Note: the PDK is modified. The flow below ran on ASAP7 with modified .lib files, in which the cells' delays, pin capacitances and power were randomly rescaled. The results are therefore not those of the original ASAP7. The other PDK files (.lef, .gds, wire RC) are unchanged.

### src/rtl/mem_arbiter_pkg.sv
// Shared types and encodings for the external memory
// port sequencer and its two requesters.
package mem_arbiter_pkg;

  typedef logic [31:0] addr_t;
  typedef logic [31:0] word_t;
  typedef logic [7:0]  byte_t;

  typedef enum logic [1:0] {
    LS_BYTE = 2'b00,
    LS_HALF = 2'b01,
    LS_WORD = 2'b10
  } ls_size_e;

  typedef enum logic [1:0] {
    MA_IDLE  = 2'b00,
    MA_READ  = 2'b01,
    MA_WRITE = 2'b10
  } ma_state_e;

  typedef enum logic {
    PORT_IF = 1'b0,
    PORT_LS = 1'b1
  } port_e;

  localparam logic [2:0] IF_BYTES = 3'd4;

  function automatic logic [2:0] ls_bytes(
    input logic [1:0] sz
  );
    logic [2:0] n;
    case (sz)
      LS_BYTE: n = 3'd1;
      LS_HALF: n = 3'd2;
      default: n = 3'd4;
    endcase
    return n;
  endfunction

  function automatic byte_t get_lane(
    input word_t      w,
    input logic [1:0] i
  );
    byte_t b;
    case (i)
      2'd0:    b = w[7:0];
      2'd1:    b = w[15:8];
      2'd2:    b = w[23:16];
      default: b = w[31:24];
    endcase
    return b;
  endfunction

  function automatic word_t put_lane(
    input word_t      w,
    input logic [1:0] i,
    input byte_t      b
  );
    word_t r;
    r = w;
    case (i)
      2'd0:    r[7:0]   = b;
      2'd1:    r[15:8]  = b;
      2'd2:    r[23:16] = b;
      default: r[31:24] = b;
    endcase
    return r;
  endfunction

endpackage

### src/rtl/mem_arbiter.sv
// Byte-serial sequencer and round-robin arbiter between
// instruction fetch and load/store on the memory port.
module mem_arbiter
  import mem_arbiter_pkg::*;
#(
  parameter int ADDR_W      = 32,
  parameter int IO_MASK_BIT = 17
) (
  input  logic              clk,
  input  logic              rst,
  input  logic              rdy,
  input  logic              if_req,
  input  logic [ADDR_W-1:0] if_addr,
  input  logic              if_flush,
  output logic [31:0]       if_data,
  output logic              if_done,
  input  logic              ls_req,
  input  logic              ls_wr,
  input  logic [ADDR_W-1:0] ls_addr,
  input  logic [1:0]        ls_size,
  input  logic [31:0]       ls_wdata,
  output logic [31:0]       ls_rdata,
  output logic              ls_done,
  input  logic [7:0]        mem_din,
  output logic [7:0]        mem_dout,
  output logic [ADDR_W-1:0] mem_a,
  output logic              mem_wr
);

  ma_state_e         state_q, state_d;
  port_e             port_q, port_d;
  port_e             rr_last_q, rr_last_d;
  logic [ADDR_W-1:0] base_q, base_d;
  logic [ADDR_W-1:0] mem_a_q, mem_a_d;
  logic [2:0]        n_q, n_d;
  logic [2:0]        k_q, k_d;
  word_t             wbuf_q, wbuf_d;
  word_t             rbuf_q, rbuf_d;
  word_t             if_data_q, if_data_d;
  word_t             ls_rdata_q, ls_rdata_d;
  byte_t             dout_q, dout_d;
  logic              wr_q, wr_d;
  logic              if_done_q, if_done_d;
  logic              ls_done_q, ls_done_d;

  logic              if_ok, ls_ok;
  logic              take_if, take_ls;
  logic [1:0]        rd_lane;
  logic [ADDR_W-1:0] next_a;
  logic              last_io;

  assign if_ok   = if_req & ~if_done_q & ~if_flush;
  assign ls_ok   = ls_req & ~ls_done_q;
  assign take_if = if_ok & (~ls_ok | (rr_last_q == PORT_LS));
  assign take_ls = ls_ok & ~take_if;
  assign rd_lane = k_q[1:0] - 2'd1;
  assign next_a  = base_q + ADDR_W'(k_q);
  assign last_io = &mem_a_q[IO_MASK_BIT -: 2];

  always_comb begin
    state_d    = state_q;
    port_d     = port_q;
    rr_last_d  = rr_last_q;
    base_d     = base_q;
    mem_a_d    = mem_a_q;
    n_d        = n_q;
    k_d        = k_q;
    wbuf_d     = wbuf_q;
    rbuf_d     = rbuf_q;
    if_data_d  = if_data_q;
    ls_rdata_d = ls_rdata_q;
    dout_d     = dout_q;
    wr_d       = wr_q;
    if_done_d  = 1'b0;
    ls_done_d  = 1'b0;
    unique case (state_q)
      MA_IDLE: begin
        unique case (1'b1)
          take_if: begin
            port_d    = PORT_IF;
            rr_last_d = PORT_IF;
            base_d    = if_addr;
            mem_a_d   = if_addr;
            n_d       = IF_BYTES;
            k_d       = 3'd1;
            rbuf_d    = '0;
            wr_d      = 1'b0;
            state_d   = MA_READ;
          end
          take_ls: begin
            port_d    = PORT_LS;
            rr_last_d = PORT_LS;
            base_d    = ls_addr;
            mem_a_d   = ls_addr;
            n_d       = ls_bytes(ls_size);
            k_d       = 3'd1;
            rbuf_d    = '0;
            wbuf_d    = ls_wdata;
            if (ls_wr) begin
              wr_d    = 1'b1;
              dout_d  = ls_wdata[7:0];
              state_d = MA_WRITE;
            end else begin
              wr_d    = 1'b0;
              state_d = MA_READ;
            end
          end
          default: ;
        endcase
      end
      MA_READ: begin
        if (port_q == PORT_IF && if_flush) begin
          mem_a_d = '0;
          state_d = MA_IDLE;
        end else if (k_q > n_q) begin
          mem_a_d = '0;
          state_d = MA_IDLE;
          if (port_q == PORT_IF) begin
            if_data_d = rbuf_q;
            if_done_d = 1'b1;
          end else begin
            ls_rdata_d = rbuf_q;
            ls_done_d  = 1'b1;
          end
        end else begin
          rbuf_d = put_lane(rbuf_q, rd_lane, mem_din);
          k_d    = k_q + 3'd1;
          if (k_q < n_q) begin
            mem_a_d = next_a;
          end else if (last_io) begin
            // park early so an I/O device is not re-addressed
            mem_a_d = '0;
          end
        end
      end
      MA_WRITE: begin
        if (k_q < n_q) begin
          mem_a_d = next_a;
          dout_d  = get_lane(wbuf_q, k_q[1:0]);
          k_d     = k_q + 3'd1;
        end else begin
          wr_d      = 1'b0;
          mem_a_d   = '0;
          ls_done_d = 1'b1;
          state_d   = MA_IDLE;
        end
      end
      default: state_d = MA_IDLE;
    endcase
  end

  always_ff @(posedge clk) begin
    if (rst) begin
      state_q    <= MA_IDLE;
      port_q     <= PORT_IF;
      rr_last_q  <= PORT_LS;
      base_q     <= '0;
      mem_a_q    <= '0;
      n_q        <= '0;
      k_q        <= '0;
      wbuf_q     <= '0;
      rbuf_q     <= '0;
      if_data_q  <= '0;
      ls_rdata_q <= '0;
      dout_q     <= '0;
      wr_q       <= 1'b0;
      if_done_q  <= 1'b0;
      ls_done_q  <= 1'b0;
    end else if (rdy) begin
      state_q    <= state_d;
      port_q     <= port_d;
      rr_last_q  <= rr_last_d;
      base_q     <= base_d;
      mem_a_q    <= mem_a_d;
      n_q        <= n_d;
      k_q        <= k_d;
      wbuf_q     <= wbuf_d;
      rbuf_q     <= rbuf_d;
      if_data_q  <= if_data_d;
      ls_rdata_q <= ls_rdata_d;
      dout_q     <= dout_d;
      wr_q       <= wr_d;
      if_done_q  <= if_done_d;
      ls_done_q  <= ls_done_d;
    end
  end

  assign mem_a    = mem_a_q;
  assign mem_dout = dout_q;
  assign mem_wr   = wr_q & rdy;
  assign if_data  = if_data_q;
  assign if_done  = if_done_q;
  assign ls_rdata = ls_rdata_q;
  assign ls_done  = ls_done_q;

endmodule

### config.mk
export PLATFORM = asap7
export DESIGN_NAME = mem_arbiter
export DESIGN_NICKNAME = d
export VERILOG_FILES = /design/src/rtl/mem_arbiter_pkg.sv /design/src/rtl/mem_arbiter.sv
export SDC_FILE = /design/constraint.sdc
export NUM_CORES = 1
export LEC_CHECK = 0
export ABC_AREA = 1
export BUFFER_PORTS_ARGS = -buffer_cell BUFx2_ASAP7_75t_R
export CORE_UTILIZATION = 52
export CORNER = WC
export CTS_BUF_LIST = BUFx16f_ASAP7_75t_R
export DETAILED_ROUTE_END_ITERATION = 8
export PLACE_DENSITY = 0.78
export RECOVER_POWER = 25
export SLEW_MARGIN = 10
export SYNTH_ARGS = -nofsm -noshare
export SYNTH_HDL_FRONTEND = slang
export SYNTH_SLANG_ARGS = --single-unit
export TNS_END_PERCENT = 100
export WC_NLDM_LIB_FILES = /design/modified/asap7sc7p5t_AO_RVT_SS_nldm_211120.lib /design/modified/asap7sc7p5t_INVBUF_RVT_SS_nldm_220122.lib /design/modified/asap7sc7p5t_OA_RVT_SS_nldm_211120.lib /design/modified/asap7sc7p5t_SIMPLE_RVT_SS_nldm_211120.lib /design/modified/asap7sc7p5t_SEQ_RVT_SS_nldm_220123.lib
### constraint.sdc
# times in ps, capacitances in fF
create_clock -name clk -period 640 [get_ports clk]
set_input_delay 32 -clock clk [delete_from_list [all_inputs] [get_ports clk]]
set_output_delay 32 -clock clk [all_outputs]
set_load 10 [all_outputs]
### asap7_excerpts/config.mk
# From asap7/config.mk (excerpt)
# A value set with ?= is a default, which the design's own settings replace.
export DONT_USE_CELLS          = *x1p*_ASAP7* *xp*_ASAP7*
export DONT_USE_CELLS          += SDF* ICG*
export MIN_ROUTING_LAYER       ?= M2
export MIN_CLK_ROUTING_LAYER   ?= M4
export MAX_ROUTING_LAYER       ?= M7
### asap7_excerpts/tech.lef
# From asap7/lef/asap7_tech_1x_201209.lef (excerpt)
LAYER M1
  TYPE ROUTING ;
  DIRECTION VERTICAL ;
  PITCH 0.036 ;
  WIDTH 0.018 ;
END M1
LAYER M2
  TYPE ROUTING ;
  DIRECTION HORIZONTAL ;
  WIDTH 0.018 ;
  PITCH 0.045 0.036 ;
END M2
LAYER M3
  TYPE ROUTING ;
  DIRECTION VERTICAL ;
  PITCH 0.036 ;
  WIDTH 0.018 ;
END M3
LAYER M4
  TYPE ROUTING ;
  DIRECTION HORIZONTAL ;
  PITCH 0.048 ;
  WIDTH 0.024 ;
END M4
LAYER M5
  TYPE ROUTING ;
  DIRECTION VERTICAL ;
  PITCH 0.048 ;
  WIDTH 0.024 ;
END M5
LAYER M6
  TYPE ROUTING ;
  DIRECTION HORIZONTAL ;
  PITCH 0.064 ;
  WIDTH 0.032 ;
END M6
LAYER M7
  TYPE ROUTING ;
  DIRECTION VERTICAL ;
  PITCH 0.064 ;
  WIDTH 0.032 ;
  TYPE ROUTING ;
  DIRECTION VERTICAL ;
END M7
# From asap7/lef/asap7sc7p5t_28_R_1x_220121a.lef (excerpt)
SITE asap7sc7p5t
  CLASS CORE ;
  SIZE 0.054 BY 0.270 ;
END asap7sc7p5t
### asap7_excerpts/setRC.tcl
# From asap7/setRC.tcl (excerpt)
# kohm/um and fF/um, for estimates until the routed wires are extracted.
set_layer_rc -layer M2 -resistance 4.62311E-02 -capacitance 1.84542E-01
set_layer_rc -layer M3 -resistance 3.63251E-02 -capacitance 1.53955E-01
set_layer_rc -layer M4 -resistance 2.03083E-02 -capacitance 1.89434E-01
set_layer_rc -layer M5 -resistance 1.93005E-02 -capacitance 1.71593E-01
set_layer_rc -layer M6 -resistance 1.18619E-02 -capacitance 1.76146E-01
set_layer_rc -layer M7 -resistance 1.25311E-02 -capacitance 1.47030E-01
set_wire_rc -signal -resistance 3.23151E-02 -capacitance 1.73323E-01
set_wire_rc -clock -resistance 5.13971E-02 -capacitance 1.44549E-01
### asap7_excerpts/modified/cells.lib
/* modified .lib (not the original values) */
/* Excerpt of the modified library that the flow read. Cells: for some kinds of gate, the type with
   the most total area after synthesis of the first run. It also covers part of the worst setup path
   after synthesis of the first run. Delay tables are given for some arcs of that path, cut to the
   rows and columns near its slews and loads. Where several tables fit an arc's edges, the slowest
   sets its delay; tables that set no delay on this path are left out. Further tables are examples,
   with their first few index points only. Units and nominal conditions, the same in each file, are
   given once. Everything else is left out. */
/* /design/modified/asap7sc7p5t_AO_RVT_SS_nldm_211120.lib (modified) */
library (asap7sc7p5t_AO_RVT_SS_nldm_211120) {
  delay_model : table_lookup;
  capacitive_load_unit (1,ff);
  leakage_power_unit : "1pW";
  time_unit : "1ps";
  voltage_unit : "1V";
  nom_voltage : 0.63;
  lu_table_template (delay_template_7x7_x1) {
    variable_1 : input_net_transition;
    variable_2 : total_output_net_capacitance;
  }
  power_lut_template (power_template_7x7_x1) {
    variable_1 : input_transition_time;
    variable_2 : total_output_net_capacitance;
  }
  cell (AOI21x1_ASAP7_75t_R) {
    area : 0.11664;
    leakage_power () {
      value : 2170.52;
    }
    pin (Y) {
      direction : output;
      function : "(!A1 * !B) + (!A2 * !B)";
      max_capacitance : 23.04;
      timing () {
        related_pin : "A2";
        timing_sense : negative_unate;
        timing_type : combinational;
        cell_rise (delay_template_7x7_x1) {
          index_1 ("20, 40, 80");
          index_2 ("0.36, 0.72");
          values ( \
            "16.9167, 19.3868", \
            "20.5601, 23.5274", \
            "25.4226, 29.131" \
          );
        }
      }
      internal_power () {
        related_pin : "B";
        when : "(!A1 * !A2)";
        rise_power (power_template_7x7_x1) {
          index_1 ("5, 10");
          index_2 ("0.36, 0.72");
          values ( \
            "0.198645, 0.201078", \
            "0.195222, 0.196512" \
          );
        }
      }
    }
    pin (A1) {
      direction : input;
      capacitance : 1.06033;
      rise_capacitance : 1.05143;
      fall_capacitance : 1.06033;
    }
    pin (A2) {
      direction : input;
      capacitance : 0.911913;
      rise_capacitance : 0.911913;
      fall_capacitance : 0.909596;
    }
    pin (B) {
      direction : input;
      capacitance : 1.09834;
      rise_capacitance : 1.09834;
      fall_capacitance : 1.09617;
    }
  }
}
/* /design/modified/asap7sc7p5t_INVBUF_RVT_SS_nldm_220122.lib (modified) */
library (asap7sc7p5t_INVBUF_RVT_SS_nldm_211120) {
  lu_table_template (delay_template_7x7_x1) {
    variable_1 : input_net_transition;
    variable_2 : total_output_net_capacitance;
  }
  power_lut_template (power_template_7x7_x1) {
    variable_1 : input_transition_time;
    variable_2 : total_output_net_capacitance;
  }
  cell (BUFx2_ASAP7_75t_R) {
    area : 0.0729;
    leakage_power () {
      value : 3300.33;
    }
    pin (Y) {
      direction : output;
      function : "A";
      max_capacitance : 92.16;
    }
    pin (A) {
      direction : input;
      capacitance : 0.552085;
      rise_capacitance : 0.552085;
      fall_capacitance : 0.551949;
    }
  }
  cell (BUFx6f_ASAP7_75t_R) {
    area : 0.1458;
    pin (Y) {
      direction : output;
      function : "A";
      max_capacitance : 184.32;
      timing () {
        related_pin : "A";
        timing_sense : positive_unate;
        timing_type : combinational;
        cell_rise (delay_template_7x7_x1) {
          index_1 ("20, 40");
          index_2 ("5.76, 11.52");
          values ( \
            "48.3513, 59.1464", \
            "58.9868, 69.9373" \
          );
        }
      }
    }
    pin (A) {
      direction : input;
      capacitance : 1.21997;
      rise_capacitance : 1.21997;
      fall_capacitance : 1.21864;
    }
  }
  cell (INVx1_ASAP7_75t_R) {
    area : 0.04374;
    leakage_power () {
      value : 763.731;
    }
    pin (Y) {
      direction : output;
      function : "!A";
      max_capacitance : 46.08;
      timing () {
        related_pin : "A";
        timing_sense : negative_unate;
        timing_type : combinational;
        cell_fall (delay_template_7x7_x1) {
          index_1 ("40, 80");
          index_2 ("1.44, 2.88, 5.76, 11.52");
          values ( \
            "26.3575, 35.7551, 51.3772, 82.4637", \
            "36.1255, 49.3111, 68.7053, 100.082" \
          );
        }
      }
      internal_power () {
        related_pin : "A";
        rise_power (power_template_7x7_x1) {
          index_1 ("5, 10, 20");
          index_2 ("0.72, 1.44");
          values ( \
            "0.128477, 0.13046", \
            "0.124804, 0.127631", \
            "0.120596, 0.122551" \
          );
        }
      }
    }
    pin (A) {
      direction : input;
      capacitance : 0.682944;
      rise_capacitance : 0.682944;
      fall_capacitance : 0.682172;
    }
  }
}
/* /design/modified/asap7sc7p5t_OA_RVT_SS_nldm_211120.lib (modified) */
library (asap7sc7p5t_OA_RVT_SS_nldm_211120) {
  lu_table_template (delay_template_7x7_x1) {
    variable_1 : input_net_transition;
    variable_2 : total_output_net_capacitance;
  }
  cell (OA21x2_ASAP7_75t_R) {
    area : 0.10206;
    leakage_power () {
      value : 2445.77;
    }
    pin (Y) {
      direction : output;
      function : "(A1 * B) + (A2 * B)";
      max_capacitance : 92.16;
      timing () {
        related_pin : "A1";
        timing_sense : positive_unate;
        timing_type : combinational;
        cell_rise (delay_template_7x7_x1) {
          index_1 ("5, 10");
          index_2 ("1.44, 2.88, 5.76");
          values ( \
            "39.8604, 47.5193, 60.8871", \
            "41.8815, 49.551, 62.9231" \
          );
        }
      }
    }
    pin (A1) {
      direction : input;
      capacitance : 0.656646;
      rise_capacitance : 0.650664;
      fall_capacitance : 0.656646;
    }
    pin (A2) {
      direction : input;
      capacitance : 0.694943;
      rise_capacitance : 0.694943;
      fall_capacitance : 0.693946;
    }
    pin (B) {
      direction : input;
      capacitance : 0.680458;
      rise_capacitance : 0.680458;
      fall_capacitance : 0.6727;
    }
  }
}
/* /design/modified/asap7sc7p5t_SIMPLE_RVT_SS_nldm_211120.lib (modified) */
library (asap7sc7p5t_SIMPLE_RVT_SS_nldm_211120) {
  lu_table_template (delay_template_7x7_x1) {
    variable_1 : input_net_transition;
    variable_2 : total_output_net_capacitance;
  }
  cell (AND2x2_ASAP7_75t_R) {
    area : 0.08748;
    leakage_power () {
      value : 2416.55;
    }
    pin (Y) {
      direction : output;
      function : "(A * B)";
      max_capacitance : 92.16;
      timing () {
        related_pin : "B";
        timing_sense : positive_unate;
        timing_type : combinational;
        cell_fall (delay_template_7x7_x1) {
          index_1 ("10, 20, 40");
          index_2 ("2.88, 5.76, 11.52");
          values ( \
            "49.8163, 61.1993, 81.9599", \
            "54.9254, 66.3344, 87.1009", \
            "65.1, 76.3796, 97.0222" \
          );
        }
      }
    }
    pin (A) {
      direction : input;
      capacitance : 0.447496;
      rise_capacitance : 0.447496;
      fall_capacitance : 0.437154;
    }
    pin (B) {
      direction : input;
      capacitance : 0.490388;
      rise_capacitance : 0.489888;
      fall_capacitance : 0.490388;
    }
  }
  cell (FAx1_ASAP7_75t_R) {
    area : 0.20412;
    leakage_power () {
      value : 3707.55;
    }
    pin (CON) {
      direction : output;
      function : "(!A * !B) + (!A * !CI) + (!B * !CI)";
      max_capacitance : 46.08;
      timing () {
        related_pin : "CI";
        timing_sense : negative_unate;
        timing_type : combinational;
        when : "(!A * B)";
        cell_rise (delay_template_7x7_x1) {
          index_1 ("40, 80, 160");
          index_2 ("0.72, 1.44");
          values ( \
            "44.2644, 55.147", \
            "56.839, 69.7651", \
            "72.9494, 89.9719" \
          );
        }
      }
    }
    pin (SN) {
      direction : output;
      function : "(A * B * !CI) + (A * !B * CI) + (!A * B * CI) + (!A * !B * !CI)";
      max_capacitance : 46.08;
    }
    pin (A) {
      direction : input;
      capacitance : 1.74868;
      rise_capacitance : 1.74868;
      fall_capacitance : 1.74524;
    }
    pin (B) {
      direction : input;
      capacitance : 1.91336;
      rise_capacitance : 1.9123;
      fall_capacitance : 1.91336;
    }
    pin (CI) {
      direction : input;
      capacitance : 1.45194;
      rise_capacitance : 1.44716;
      fall_capacitance : 1.45194;
    }
  }
  cell (NAND3x1_ASAP7_75t_R) {
    area : 0.16038;
    leakage_power () {
      value : 1763.18;
    }
    pin (Y) {
      direction : output;
      function : "(!A) + (!B) + (!C)";
      max_capacitance : 46.08;
      timing () {
        related_pin : "A";
        timing_sense : negative_unate;
        timing_type : combinational;
        cell_rise (delay_template_7x7_x1) {
          index_1 ("40, 80");
          index_2 ("0.72, 1.44");
          values ( \
            "28.272, 34.8263", \
            "37.678, 46.5768" \
          );
        }
      }
    }
    pin (A) {
      direction : input;
      capacitance : 1.51868;
      rise_capacitance : 1.51729;
      fall_capacitance : 1.51868;
    }
    pin (B) {
      direction : input;
      capacitance : 1.4756;
      rise_capacitance : 1.4756;
      fall_capacitance : 1.42035;
    }
    pin (C) {
      direction : input;
      capacitance : 1.41029;
      rise_capacitance : 1.41029;
      fall_capacitance : 1.34422;
    }
  }
  cell (NOR2x1_ASAP7_75t_R) {
    area : 0.08748;
    leakage_power () {
      value : 1433.68;
    }
    pin (Y) {
      direction : output;
      function : "(!A * !B)";
      max_capacitance : 46.08;
    }
    pin (A) {
      direction : input;
      capacitance : 1.3539;
      rise_capacitance : 1.31485;
      fall_capacitance : 1.3539;
    }
    pin (B) {
      direction : input;
      capacitance : 1.37614;
      rise_capacitance : 1.37614;
      fall_capacitance : 1.37366;
    }
  }
  cell (NOR2x2_ASAP7_75t_R) {
    area : 0.1458;
    pin (Y) {
      direction : output;
      function : "(!A * !B)";
      max_capacitance : 92.16;
      timing () {
        related_pin : "B";
        timing_sense : negative_unate;
        timing_type : combinational;
        cell_fall (delay_template_7x7_x1) {
          index_1 ("20, 40, 80");
          index_2 ("1.44, 2.88, 5.76");
          values ( \
            "24.6652, 30.6904, 41.9586", \
            "32.8071, 41.065, 53.8767", \
            "44.3446, 55.8732, 73.5697" \
          );
        }
      }
    }
    pin (A) {
      direction : input;
      capacitance : 2.60659;
      rise_capacitance : 2.5323;
      fall_capacitance : 2.60659;
    }
    pin (B) {
      direction : input;
      capacitance : 2.7752;
      rise_capacitance : 2.7752;
      fall_capacitance : 2.77157;
    }
  }
  cell (OR2x2_ASAP7_75t_R) {
    area : 0.08748;
    leakage_power () {
      value : 3768.47;
    }
    pin (Y) {
      direction : output;
      function : "(A) + (B)";
      max_capacitance : 92.16;
      timing () {
        related_pin : "A";
        timing_sense : positive_unate;
        timing_type : combinational;
        cell_rise (delay_template_7x7_x1) {
          index_1 ("5, 10, 20");
          index_2 ("1.44, 2.88");
          values ( \
            "47.7085, 57.4128", \
            "51.1524, 60.8476", \
            "57.6779, 67.3481" \
          );
        }
      }
    }
    pin (A) {
      direction : input;
      capacitance : 0.449382;
      rise_capacitance : 0.441411;
      fall_capacitance : 0.449382;
    }
    pin (B) {
      direction : input;
      capacitance : 0.46248;
      rise_capacitance : 0.46248;
      fall_capacitance : 0.461524;
    }
  }
  cell (XNOR2x2_ASAP7_75t_R) {
    area : 0.16038;
    leakage_power () {
      value : 5313.54;
    }
    pin (Y) {
      direction : output;
      function : "(A * B) + (!A * !B)";
      max_capacitance : 92.16;
      timing () {
        related_pin : "A";
        timing_sense : positive_unate;
        timing_type : combinational;
        when : "B";
        cell_rise (delay_template_7x7_x1) {
          index_1 ("5, 10, 20");
          index_2 ("1.44, 2.88");
          values ( \
            "38.6711, 45.8078", \
            "40.276, 47.4152", \
            "43.439, 50.5652" \
          );
        }
      }
    }
    pin (A) {
      direction : input;
      capacitance : 0.929257;
      rise_capacitance : 0.928418;
      fall_capacitance : 0.929257;
    }
    pin (B) {
      direction : input;
      capacitance : 0.884555;
      rise_capacitance : 0.884555;
      fall_capacitance : 0.796857;
    }
  }
}
/* /design/modified/asap7sc7p5t_SEQ_RVT_SS_nldm_220123.lib (modified) */
library (asap7sc7p5t_SEQ_RVT_SS_nldm_220123) {
  lu_table_template (delay_template_7x7) {
    variable_1 : input_net_transition;
    variable_2 : total_output_net_capacitance;
  }
  power_lut_template (passive_power_template_7x1) {
    variable_1 : input_transition_time;
  }
  cell (DFFHQNx1_ASAP7_75t_R) {
    area : 0.2916;
    leakage_power () {
      value : 6327.96;
    }
    pin (QN) {
      direction : output;
      function : "IQN";
      max_capacitance : 46.08;
      timing () {
        related_pin : "CLK";
        timing_sense : non_unate;
        timing_type : rising_edge;
        cell_rise (delay_template_7x7) {
          index_1 ("5, 10");
          index_2 ("0.72, 1.44, 2.88");
          values ( \
            "64.7599, 71.9426, 83.704", \
            "66.4585, 73.6363, 85.4032" \
          );
        }
      }
    }
    pin (CLK) {
      direction : input;
      capacitance : 0.477903;
      rise_capacitance : 0.477827;
      fall_capacitance : 0.477903;
      internal_power () {
        when : "(!D * !QN)";
        fall_power (passive_power_template_7x1) {
          index_1 ("5, 10, 20");
          values ( \
            "0.379094, 0.377327, 0.373886" \
          );
        }
      }
    }
    pin (D) {
      direction : input;
      capacitance : 0.561457;
      rise_capacitance : 0.561457;
      fall_capacitance : 0.554963;
    }
    ff (IQN,IQNN) {
      clocked_on : "CLK";
      next_state : "!D";
    }
  }
}
Results with the modified .lib:
# Word-level counts from Yosys, hierarchy flattened
# Cells that the tools add are included.
# totals
reg_bits	213
input_bits	113
out_inout_bits	107
# classes
n_addsub	3
n_lt_le_gt_ge	2
n_eq_ne	21
muxes	47
bitwise_logic	14
reduce_logical	25
# op_table
cell	n
two-way mux 32 bit	8
case mux 32 bit (2 select lines)	2
case mux 32 bit (3 select lines)	1
two-way mux 8 bit	7
adder 32 x 3 -> 32 bit	1
AND reduction 6 bit	5
case mux 8 bit (3 select lines)	1
inequality test 2 bit, second input constant	8
case mux 8 bit (2 select lines)	1
AND reduction 5 bit	3
two-way mux 3 bit	4
case mux 3 bit (2 select lines)	2
AND reduction 4 bit	3
two-way mux 1 bit	10
case mux 3 bit (3 select lines)	1
equality test 2 x 1 -> 1 bit, second input constant	4
zero test 2 bit	4
two-way mux 2 bit	4
case mux 1 bit (2 select lines)	4
inverter 1 bit	7
AND 1 bit	6
equality test 2 bit, second input constant	3
inequality test 2 x 1 -> 1 bit, second input constant	3
inequality test 3 bit, second input constant	2
other kinds (15)	18

# Longest topological paths before layout
# Gate-level depths: netlist of the first run.
# logic_depth
ltp_word	10
ltp_mapped	14
ltp_nobuf	12

# Least setup slack after synthesis of the first run
# OpenSTA, ideal clock, no wires.
# synth_timing
path_type	register to register
startpoint	register k_q[0]
endpoint	register mem_a_q[30] (netlist: mem_a[30])
setup_time_ps	28.2
arrival_ps	621.3
t_required_ps	611.8
path_slack_ps	-9.4
path_stages_with_launch	13
period_less_slack_ps	649.4
path_cell_list	DFFHQNx1 BUFx6f NOR2x2 FAx1 INVx1 MAJx2 AND2x2 AND2x2 NAND2x1 INVx1 NAND3x1 NAND2x1 AOI21x1
# synth_between
elab_chain_len	5
# synth_lines
element	line	source
start, declared	mem_arbiter.sv:36	logic [2:0] k_q, k_d;
start signal, assigned	mem_arbiter.sv:176	k_q <= k_d;
adder 32 x 3 -> 32 bit / < comparator 3 bit (equally long branches)	mem_arbiter.sv:57, mem_arbiter.sv:128, mem_arbiter.sv:137	
two-way mux 32 bit	mem_arbiter.sv:128	if (k_q < n_q) begin
two-way mux 32 bit	mem_arbiter.sv:115	end else if (k_q > n_q) begin
two-way mux 32 bit	mem_arbiter.sv:112	if (port_q == PORT_IF && if_flush) begin
case mux 32 bit (3 select lines)	mem_arbiter.sv:76	unique case (state_q)
end signal, assigned	mem_arbiter.sv:174	mem_a_q <= mem_a_d;
end, declared	mem_arbiter.sv:34	logic [ADDR_W-1:0] mem_a_q, mem_a_d;
# Parallel ways exist; a longest one is shown, timed or not.
# A chain may end at the register's enable or synchronous reset.

# Worst setup path in the final report of the first run
# layout_timing
startpoint	register k_q[2]
endpoint	register ls_rdata_q[5] (netlist: ls_rdata[5])
# layout_between
elab_chain_len	2
# layout_lines
element	line	source
greater-than comparator 3 bit	mem_arbiter.sv:115	
AND reduction 5 bit (no line)	n/a	
end signal, assigned	mem_arbiter.sv:180	ls_rdata_q <= ls_rdata_d;
end, declared	mem_arbiter.sv:40	word_t ls_rdata_q, ls_rdata_d;
# No other way between the ends.

# Use of the excerpt's cells after synthesis of the first run
# synth_cell_usage
cell	n	area_um2
DFFHQNx1	213	62.111
AOI21x1	275	32.076
INVx1	309	13.516
NAND3x1	80	12.830
OA21x2	62	6.328
AND2x2	50	4.374
BUFx2	58	4.228
NOR2x1	36	3.149
BUFx6f	5	0.729
NOR2x2	3	0.437
OR2x2	4	0.350
FAx1	1	0.204
XNOR2x2	1	0.160
other types (24)	341	35.765
total	1438	176.258

# Worst setup path after synthesis of the first run, arc by arc
# OpenSTA, ideal clock, no wires.
# synth_path_start
path_type	register to register
launch_clock_arrival_ps	0.0
# synth_arcs
cell	pins	edge_in_out	input_transition_ps	load_cap_fF	cell_delay_ps
DFFHQNx1	CLK->QN	rise->rise	0.0	1.22	68.1
BUFx6f	A->Y	rise->rise	33.6	10.32	64.2
NOR2x2	B->Y	rise->fall	49.9	2.76	44.0
FAx1	CI->CON	fall->rise	56.0	0.68	48.7
INVx1	A->Y	rise->fall	72.1	2.81	46.0
MAJx2	C->Y	fall->fall	49.7	1.44	61.5
AND2x2	B->Y	fall->fall	24.4	3.40	59.3
AND2x2	B->Y	fall->fall	36.8	6.49	77.4
NAND2x1	B->Y	fall->rise	56.7	1.21	34.7
INVx1	A->Y	rise->fall	44.6	3.58	41.2
NAND3x1	A->Y	fall->rise	49.0	1.17	34.8
NAND2x1	A->Y	rise->fall	46.6	0.91	22.5
AOI21x1	A2->Y	fall->rise	23.7	0.56	19.0
# synth_path_end
arrival_ps	621.3
t_required_ps	611.8
path_slack_ps	-9.4

Results with the modified .lib:
==> results of run 1 <==
[cells by family (layout without fill, tap and decap cells)]
group                      count (synthesis)  after routing  share of synthesized area
AOI/OAI and AO/OA                        541            541                      0.344
xor gates and xnor gates                   2              2                    0.00182
adders and majority gates                  2              2                    0.00190
buffers and inverters                    410            727                      0.131
DFF                                      213            213                      0.352
and+or+nand+nor                          270            270                      0.169
[through the flow]
| step | util | TNS (ps) |
|---|---|---|
| global route | 0.624 | -51.8 |
| CTS | 0.621 | 0 |
| floorplan | - | 0 |
| finish | 0.624 | 0 |
| detailed placement | 0.578 | -3.56 |
| global placement | 0.578 | -9.21 |
[sequential cells by signal, indices dropped and copies added (netlist names)]
register,flops
base_q,32
if_data,32
ls_rdata,32
mem_a,32
rbuf_q,32
wbuf_q,32
mem_dout,8
k_q,3
n_q,3
state_q,2
if_done,1
ls_done,1
port_q,1
rr_last_q,1
wr_q,1
[power breakdown]
| part | switching, mW | internal (mW) |
|---|---|---|
| Sequential | 0.0138 | 0.279 |
| Combinational | 0.117 | 0.0614 |
| Clock | 0.114 | 0.0973 |
[critical path: stages (launching register included)]
cell and delay [ps]:
DFFHQNx1 106, NAND2x1 47, OA21x2 55, NAND2x1 17, INVx1 21, NAND2x1 35
NAND2x2 47, NOR2x2 77, BUFx24 114, AOI21x1 26, INVx1 26, AOI21x1 19
[metal layers]
metal,share of wire,vias up,track usage
M7,0,-,0
M1,-,5248,-
M5,0.034,0,0.0219
M4,0.096,127,0.0279
M2,0.39,6762,0.248
M3,0.48,646,0.216
M6,0,0,0
[area by class of cell]
class | instances | area [sq um] | share of cell area
Clock buffer | 13 | 4.17 | 0.0201
Multi-Input combinational cell | 815 | 91.3 | 0.441
Timing Repair Buffer | 393 | 31.2 | 0.150
Tap cell | 134 | 3.91 | 0.0189
Sequential cell | 213 | 62.2 | 0.300
Clock inverter | 6 | 0.394 | 0.00190
Inverter | 315 | 14.0 | 0.0676
[worst paths after layout]
path         depth (start not counted)           to        start
min                                  4   base_q[31]  if_addr[31]
max reg2reg                         11  ls_rdata[5]       k_q[2]
max                                 11  ls_rdata[5]       k_q[2]
min reg2reg                          1  if_data[15]   rbuf_q[15]
[layout by cell type (no fill, tap or decap), drive strengths merged]
cell type / instances
BUF: 406
INV: 321
AOI21: 275
DFFHQN: 213
AO21: 123
NAND2: 87
NAND3: 80
OA21: 62
AND2: 50
NOR2: 39
AO22: 34
AOI211: 15
OAI21: 10
AO221: 9
OAI22: 8
AND3: 6
OR2: 4
AOI22: 3
AO32: 2
AND4: 2
OR3: 1
XOR2: 1
AND5: 1
MAJ: 1
XNOR2: 1
FA: 1
[what timing repair did]
item                                   4_1_cts  5_1_grt
setup endpoints to repair                    3       99
cloned                                       0        1
hold buffers                               131        1
pin swaps                                    0        2
endpoints found under the hold margin      119        1
resized for setup                            1       17
==> flow_summary.json, run 1 <==
{
  "final_cell_area_sq_um": 207,
  "antenna_left": 0,
  "route.detailed.drc": 0,
  "routed_wl_um": 3660,
  "worstHoldPathType": "in -> reg",
  "setup_viol": 0,
  "synth-seq-cells": 213,
  "hold-worst-slack_ps": 5.95,
  "synthCells": 1438,
  "port_buffers": 219,
  "async_reset_ff_frac": 0,
  "period_share": 0.982,
  "clk_latency_ps": 163,
  "cts_tree": "done",
  "grt_usage": 0.106,
  "slew_violations": 0,
  "fill_cells": 1723,
  "syn_area_per_cell_sq_um": 0.123,
  "synthToLayoutAreaGrowth_pct": 17.5,
  "hold_violations": 0,
  "clock_sinks": 213,
  "status": "completed",
  "power_mw": 0.686,
  "grt_max_degree": 73,
  "synth_common_cells": "309 x INVx1, 275 x AOI21x1, 213 x DFFHQNx1, 122 x AO21x1, 84 x NAND2x1",
  "ff2ff_setup_slack_ps": 12,
  "wl_per_cell_um": 1.93,
  "p_per_area_nw_per_um2": 3310,
  "nets": 1865,
  "cp_max_fo": 25,
  "cp.arrival_ps": 761,
  "worstSetupEndpointType": "flip-flop",
  "dr.pass1.iters": 4,
  "design.core.area_sq_um": 332,
  "syn_area_sq_um": 176,
  "drt-m2-wl_um": 1410,
  "first_iter_violations": 195,
  "globalplace.congestion": 0.563,
  "grt_pass1_vias": 12269,
  "cap_violations": 0,
  "worstSetupStartpointType": "flip-flop",
  "irDropWorstVdd_uv": 1720,
  "route.m4.wl_um": 350,
  "synth.net_count": 1552,
  "synth_cell_types": 37,
  "htree_levels": 1,
  "wl_m3_um": 1770,
  "initial_utilization": 0.531,
  "die_x_um": 20.4,
  "place_ws_ps": -3.56,
  "layout_min_cycle_time_ps": 628,
  "postCtsSetupBuffers": 0,
  "root_buffer": "BUFx16f",
  "numCtsBuffers": 13,
  "max_freq_mhz": 1590,
  "synth.area.top_cells": "DFFHQNx1 35%, AOI21x1 18%, INVx1 7.7%, NAND3x1 7.3%, AO21x1 6.1%",
  "slew_headroom": 0.149,
  "worst_slew_pin_slew_ps": 272,
  "place_hpwl_um": 2630,
  "rsz0062_at_grt": "yes",
  "die_area_sq_um": 417,
  "clockBufferDepth": 3,
  "grt_remaining_overflow": 0,
  "fin_worst_skew_ps": 14.7,
  "pin_count": 220,
  "via_count": 12783,
  "layoutNonFillerInstCount": 1889,
  "setup_ws_ps": 11.6,
  "post_dp_cell_area_sq_um": 192,
  "ys_warn_count": 1,
  "grt_pass1_wl_um": 5870,
  "synth_top_area_share": 0.352,
  "placementRows": 67,
  "post-synth-top-count-cell": "INVx1",
  "dp_cells": 1737,
  "antenna_cells": 0,
  "required_ps": 772,
  "viasPerCell": 6.77,
  "die_h_um": 20.4,
  "p_leak_nw": 3890,
  "ys.flop_type": "DFFHQNx1",
  "cts.clk_slew.worst_paths_ps": 39,
  "drive_above_1_share": 0.316,
  "ys_seq_area_frac": 0.352,
  "critPathKind": "reg -> reg",
  "yosysTopAreaCell": "DFFHQNx1"
}
Note: power is estimated with default switching activity, not from simulation.
==> inputs of run 2 (changes only) <==
- ABC_AREA: 1 -> unset
- CORE_UTILIZATION: 52 -> 51
Results with the modified .lib:
==> run 2 against run 1 <==
  * The run now ends with negative setup slack unresolved
  * Synthesized cell count decreased by 17%
  * Die area decreased by 10%
  * Synthesized area decreased by 13%
  * Power increased by 4.7%
  * Sequential power increased by 4%
  * Clock power increased by 6%
  * Maximum frequency decreased by 16%
  * Critical endpoint is now mem_a[26]
==> flow_summary.json, run 2 <==
{
  "status": "finished with violations",
  "violations": "negative setup slack",
  "place_hpwl_um": 2440,
  "worstSetupStartpoint": "k_q[0]",
  "ys_warn_count": 1,
  "hold_violations": 0,
  "use_m3": 0.232,
  "fin_worst_skew_ps": 13.1,
  "dr.pass1.iters": 4,
  "synth_top_area_share": 0.405,
  "grt_usage": 0.114,
  "reg2reg_from": "k_q[0]",
  "nets": 1660,
  "grt_use_m2": 0.269,
  "synthToLayoutAreaGrowth_pct": 27.9,
  "async_reset_ff_frac": 0,
  "synth_cell_types": 37,
  "drive_above_1_share": 0.526,
  "via_count": 12575,
  "cp.arrival_ps": 882,
  "ff2ff_setup_slack_ps": -110,
  "die_area_sq_um": 374,
  "power_mw": 0.718,
  "worstSetupStartpointType": "flip-flop",
  "viasPerCell": 7.49,
  "worstSetupEndpointType": "flip-flop",
  "period_share": 1.17,
  "grt_use_m4": 0.0297,
  "synth_common_cells": "213 x DFFHQNx1, 207 x NAND2x1, 196 x OA211x2, 142 x INVx1, 93 x BUFx2",
  "r2r_cells": 8,
  "pin_count": 220,
  "route.detailed.drc": 0,
  "hold-worst-slack_ps": 13.9,
  "cap_violations": 0,
  "synth.net_count": 1313,
  "max_freq_mhz": 1330,
  "grt_pass1_wl_um": 5600,
  "crit_end": "mem_a[26]",
  "critPathKind": "reg -> reg",
  "layout_min_cycle_time_ps": 750,
  "clock_sinks": 213,
  "utilization": 0.668,
  "grt_max_degree": 77,
  "htree_levels": 1,
  "placementRows": 63,
  "root_buffer": "BUFx16f",
  "die_h_um": 19.3,
  "required_ps": 773,
  "design.core.area_sq_um": 294,
  "setup_ws_ps": -110,
  "slew_violations": 0,
  "wl_per_cell_um": 2.23,
  "ys_seq_area_frac": 0.405,
  "numCtsBuffers": 13,
  "syn_area_sq_um": 153,
  "syn_area_per_cell_sq_um": 0.128,
  "grt.busiest_layer": "M2",
  "p_per_area_nw_per_um2": 3660,
  "first_iter_violations": 392,
  "rsz0062_at_grt": "yes",
  "synthCells": 1199,
  "synth.area.top_cells": "DFFHQNx1 40%, OA211x2 15%, NAND2x1 12%, BUFx2 4.4%, INVx1 4.0%",
  "r2r_end": "mem_a[26]",
  "die_x_um": 19.3,
  "antenna_left": 0,
  "antenna_cells": 0,
  "synth-seq-cells": 213,
  "initial_utilization": 0.522,
  "mostFrequentLayoutCell": "BUFx2",
  "slew_headroom": 0.135,
  "ys.flop_type": "DFFHQNx1",
  "place_ws_ps": -106,
  "p_leak_nw": 4350,
  "yosysTopAreaCell": "DFFHQNx1",
  "clk_latency_ps": 160,
  "setup_viol": 133,
  "cts.clk_slew.worst_paths_ps": 44,
  "cts_tree": "done",
  "post-synth-top-count-cell": "DFFHQNx1",
  "irDropWorstVdd_uv": 1830,
  "grt_pass1_vias": 11289,
  "worstHoldPathType": "in -> reg",
  "port_buffers": 219,
  "grt_remaining_overflow": 0,
  "clockBufferDepth": 3,
  "mostFrequentLayoutCells": "368 x BUFx2, 212 x DFFHQNx1, 196 x OA211x2",
  "routed_wl_um": 3740,
  "worst_slew_pin_slew_ps": 277,
  "cp_max_fo": 44,
  "globalplace.congestion": 0.565
}
## run 2: worst max-delay path, cell delays in order, from the launching register on
cell,delay [ps]
DFFHQNx1,112
BUFx3,80
XNOR2x2,56
AND5x1,87
AND4x1,69
OR4x1,69
BUFx12,114
AO221x1,58
AND3x2,59
## run 2: report_power, final
| group | total (mW) | internal (mW) | leakage [nW] | switching [mW] |
|---|---|---|---|---|
| Clock | 0.224 | 0.110 | 189 | 0.114 |
| Combinational | 0.186 | 0.0843 | 3020 | 0.0991 |
| Sequential | 0.307 | 0.283 | 1140 | 0.0229 |
| Total | 0.718 | 0.478 | 4350 | 0.236 |
## run 2: area by class of cell
cell class / count / area [sq um]
clock buffer: 15 / 4.81
clock inverter: 6 / 0.306
fill: 1399 / 97.7
inverter: 142 / 6.30
multi-input combinational: 746 / 80.8
sequential: 213 / 62.1
tap: 126 / 3.67
timing repair buffer: 430 / 38.1
## run 2: cell families after synthesis
logic type,share of synthesized area
buf+inv,0.0896
xor+xnor,0.0209
simple gates,0.221
compound gates,0.262
fa+ha+maj,0.00219
flops,0.405
## run 2: what timing repair did
action                                 CTS  global route
setup buffers                            6             6
setup endpoints to repair              142           168
gates resized for setup                 47            71
hold buffers                            85             0
pin swaps                               14            27
cloned                                  10             8
endpoints found under the hold margin   88             0
## run 2: per-layer routing
layer,routed length [um],vias to the layer above,part of all wire
M3,1830,911,0.49
M1,-,4831,-
M2,1370,6695,0.37
M7,0,-,0
M4,400,136,0.11
M5,139,2,0.037
M6,3,0,0.00080
## run 2: stage by stage
step                TNS [ps]  cell area, sq um  std cells
finish                 -9420               196       1678
global route          -11894               196       1678
CTS                    -7951               190       1666
detailed placement    -10085               175       1544
global placement       -8947               175       1544
floorplan              -1746               155       1199
## run 2: worst min path at each step
stage / to / depth (start not counted) / start / slack, ps
after floorplan: n_q[2] / 2 / ls_size[1] / 52
after global placement: mem_a[25] / 1 / mem_a[25] / 88
after detailed placement: wr_q / 1 / wr_q / 90
after CTS: wr_q / 4 / ls_wr / 11
after global routing: mem_a[25] / 5 / ls_addr[25] / 13
final: rbuf_q[30] / 3 / mem_din[6] / 14
==> inputs of run 3 (changes only) <==
- CORE_ASPECT_RATIO: unset -> 1.1
- GPL_ROUTABILITY_DRIVEN: unset -> 0
Results with the modified .lib:
==> run 3 against run 2 <==
  * Via count barely moved
  * Clock power barely moved
  * First-iteration DRC count rose by 12%
  * The flow still finishes with violations (negative setup slack)
  * Critical path type unchanged
  * Final cell count rose by 0.83%
==> flow_summary.json, run 3 (synthesis gave the netlist of run 2 again) <==
{
  "p_per_area_nw_per_um2": 3650,
  "grt_remaining_overflow": 0,
  "mostFrequentLayoutCell": "BUFx2",
  "cp_max_fo": 16,
  "clock_sinks": 213,
  "setup_ws_ps": -110,
  "wl_m3_um": 1870,
  "grt_pass1_vias": 11411,
  "grt_max_degree": 79,
  "min_from": "ls_size[0]",
  "dr.pass1.iters": 8,
  "route.m4.wl_um": 442,
  "root_buffer": "BUFx16f",
  "cts_tree": "done",
  "grt_pass1_wl_um": 5630,
  "htree_levels": 1,
  "highest_layer": "M5",
  "drt-m2-wl_um": 1320,
  "critPathKind": "reg -> reg",
  "slew_headroom": 0.150,
  "violations": "negative setup slack",
  "die_area_sq_um": 374,
  "route.detailed.drc": 0,
  "wl_per_cell_um": 2.22,
  "worstSetupStartpointType": "flip-flop",
  "cap_violations": 0,
  "antenna_cells": 0,
  "placementRows": 67,
  "clk_latency_ps": 163,
  "clockBufferDepth": 3,
  "fin_worst_skew_ps": 14.1,
  "slew_violations": 0,
  "rsz0062_at_grt": "yes",
  "place_hpwl_um": 2420,
  "cp.arrival_ps": 903,
  "period_share": 1.17,
  "setup_viol": 133,
  "synthToLayoutAreaGrowth_pct": 28.5,
  "status": "finished with violations",
  "drive_above_1_share": 0.527,
  "nets": 1666,
  "initial_utilization": 0.515,
  "pin_count": 220,
  "max_freq_mhz": 1330,
  "required_ps": 793,
  "numCtsBuffers": 13,
  "hold-worst-slack_ps": 13.8,
  "hold_violations": 0,
  "reg2reg_from": "k_q[0]",
  "die_h_um": 20.2,
  "die_x_um": 18.5,
  "port_buffers": 219,
  "viasPerCell": 7.44,
  "p_leak_nw": 4370,
  "utilization": 0.661,
  "design.core.area_sq_um": 298,
  "mostFrequentLayoutCells": "367 x BUFx2, 212 x DFFHQNx1, 196 x OA211x2",
  "layout_min_cycle_time_ps": 750,
  "worst_slew_pin_slew_ps": 272,
  "worstSetupStartpoint": "k_q[0]",
  "worstSetupEndpointType": "flip-flop",
  "worstHoldPathType": "in -> reg",
  "grt_usage": 0.113,
  "antenna_left": 0,
  "irDropWorstVdd_uv": 3790,
  "cts.clk_slew.worst_paths_ps": 40,
  "first_iter_violations": 439,
  "via_count": 12582,
  "routed_wl_um": 3750
}
-- run 3: final cells by class --
cell class                 instances  area (sq um)
clock buffer                      14          4.49
clock inverter                     7         0.714
fill                            1452           101
inverter                         142          6.30
multi-input combinational        746          80.6
sequential                       213          62.1
tap                              134          3.91
timing repair buffer             436          38.9
-- run 3: where the power goes --
part / internal [mW] / switching [mW] / leakage (nW) / total, mW
clock: 0.106 / 0.117 / 182 / 0.224
sequential: 0.283 / 0.0224 / 1140 / 0.307
combinational: 0.0853 / 0.0999 / 3050 / 0.188
-- run 3: worst paths after layout --
path | end | slack [ps] | cells past startpoint
setup reg to reg | mem_a[17] | -110 | 9
hold reg to reg | mem_a[27] | 90 | 1
hold / removal | n_q[1] | 14 | 4
setup / recovery | mem_a[17] | -110 | 9
-- run 3: metal layers --
| layer | vias up | global-route usage |
|---|---|---|
| M1 | 4845 | - |
| M4 | 148 | 0.0301 |
| M5 | 0 | 0.0225 |
| M6 | 0 | 0 |
| M7 | - | 0 |
| M2 | 6638 | 0.257 |
| M3 | 951 | 0.237 |
-- run 3: repair_timing --
item                                    4_1_cts  5_1_grt
pin swaps                                    15       35
endpoints found under the setup margin      119      136
hold endpoints to repair                     89        1
hold buffers                                 84        1
resized for setup                            34       76
setup buffers                                10        9
gates cloned                                 12        9
-- run 3: worst max-delay path, stage by stage (launching register included) --
cell and delay [ps]:
DFFHQNx1 113, BUFx6f 71, XNOR2x2 66, AND5x1 55
AND4x1 44, OR4x2 140, BUFx6f 79, BUFx12f 60
AO21x1 41, OA211x2 64
-- run 3: stage by stage --
step / setup WS, ps / cell area (sq um) / total power, mW / setup TNS, ps / cells
3_5_place_dp: -131 / 175 / 0.483 / -4207 / 1547
5_1_grt: -130 / 197 / 0.736 / -10185 / 1692
4_1_cts: -106 / 191 / 0.706 / -5463 / 1674
6_report: -110 / 197 / 0.719 / -8356 / 1692
2_1_floorplan: -173 / 155 / 0.452 / -1746 / 1199
3_3_place_gp: -127 / 175 / 0.482 / -3827 / 1547
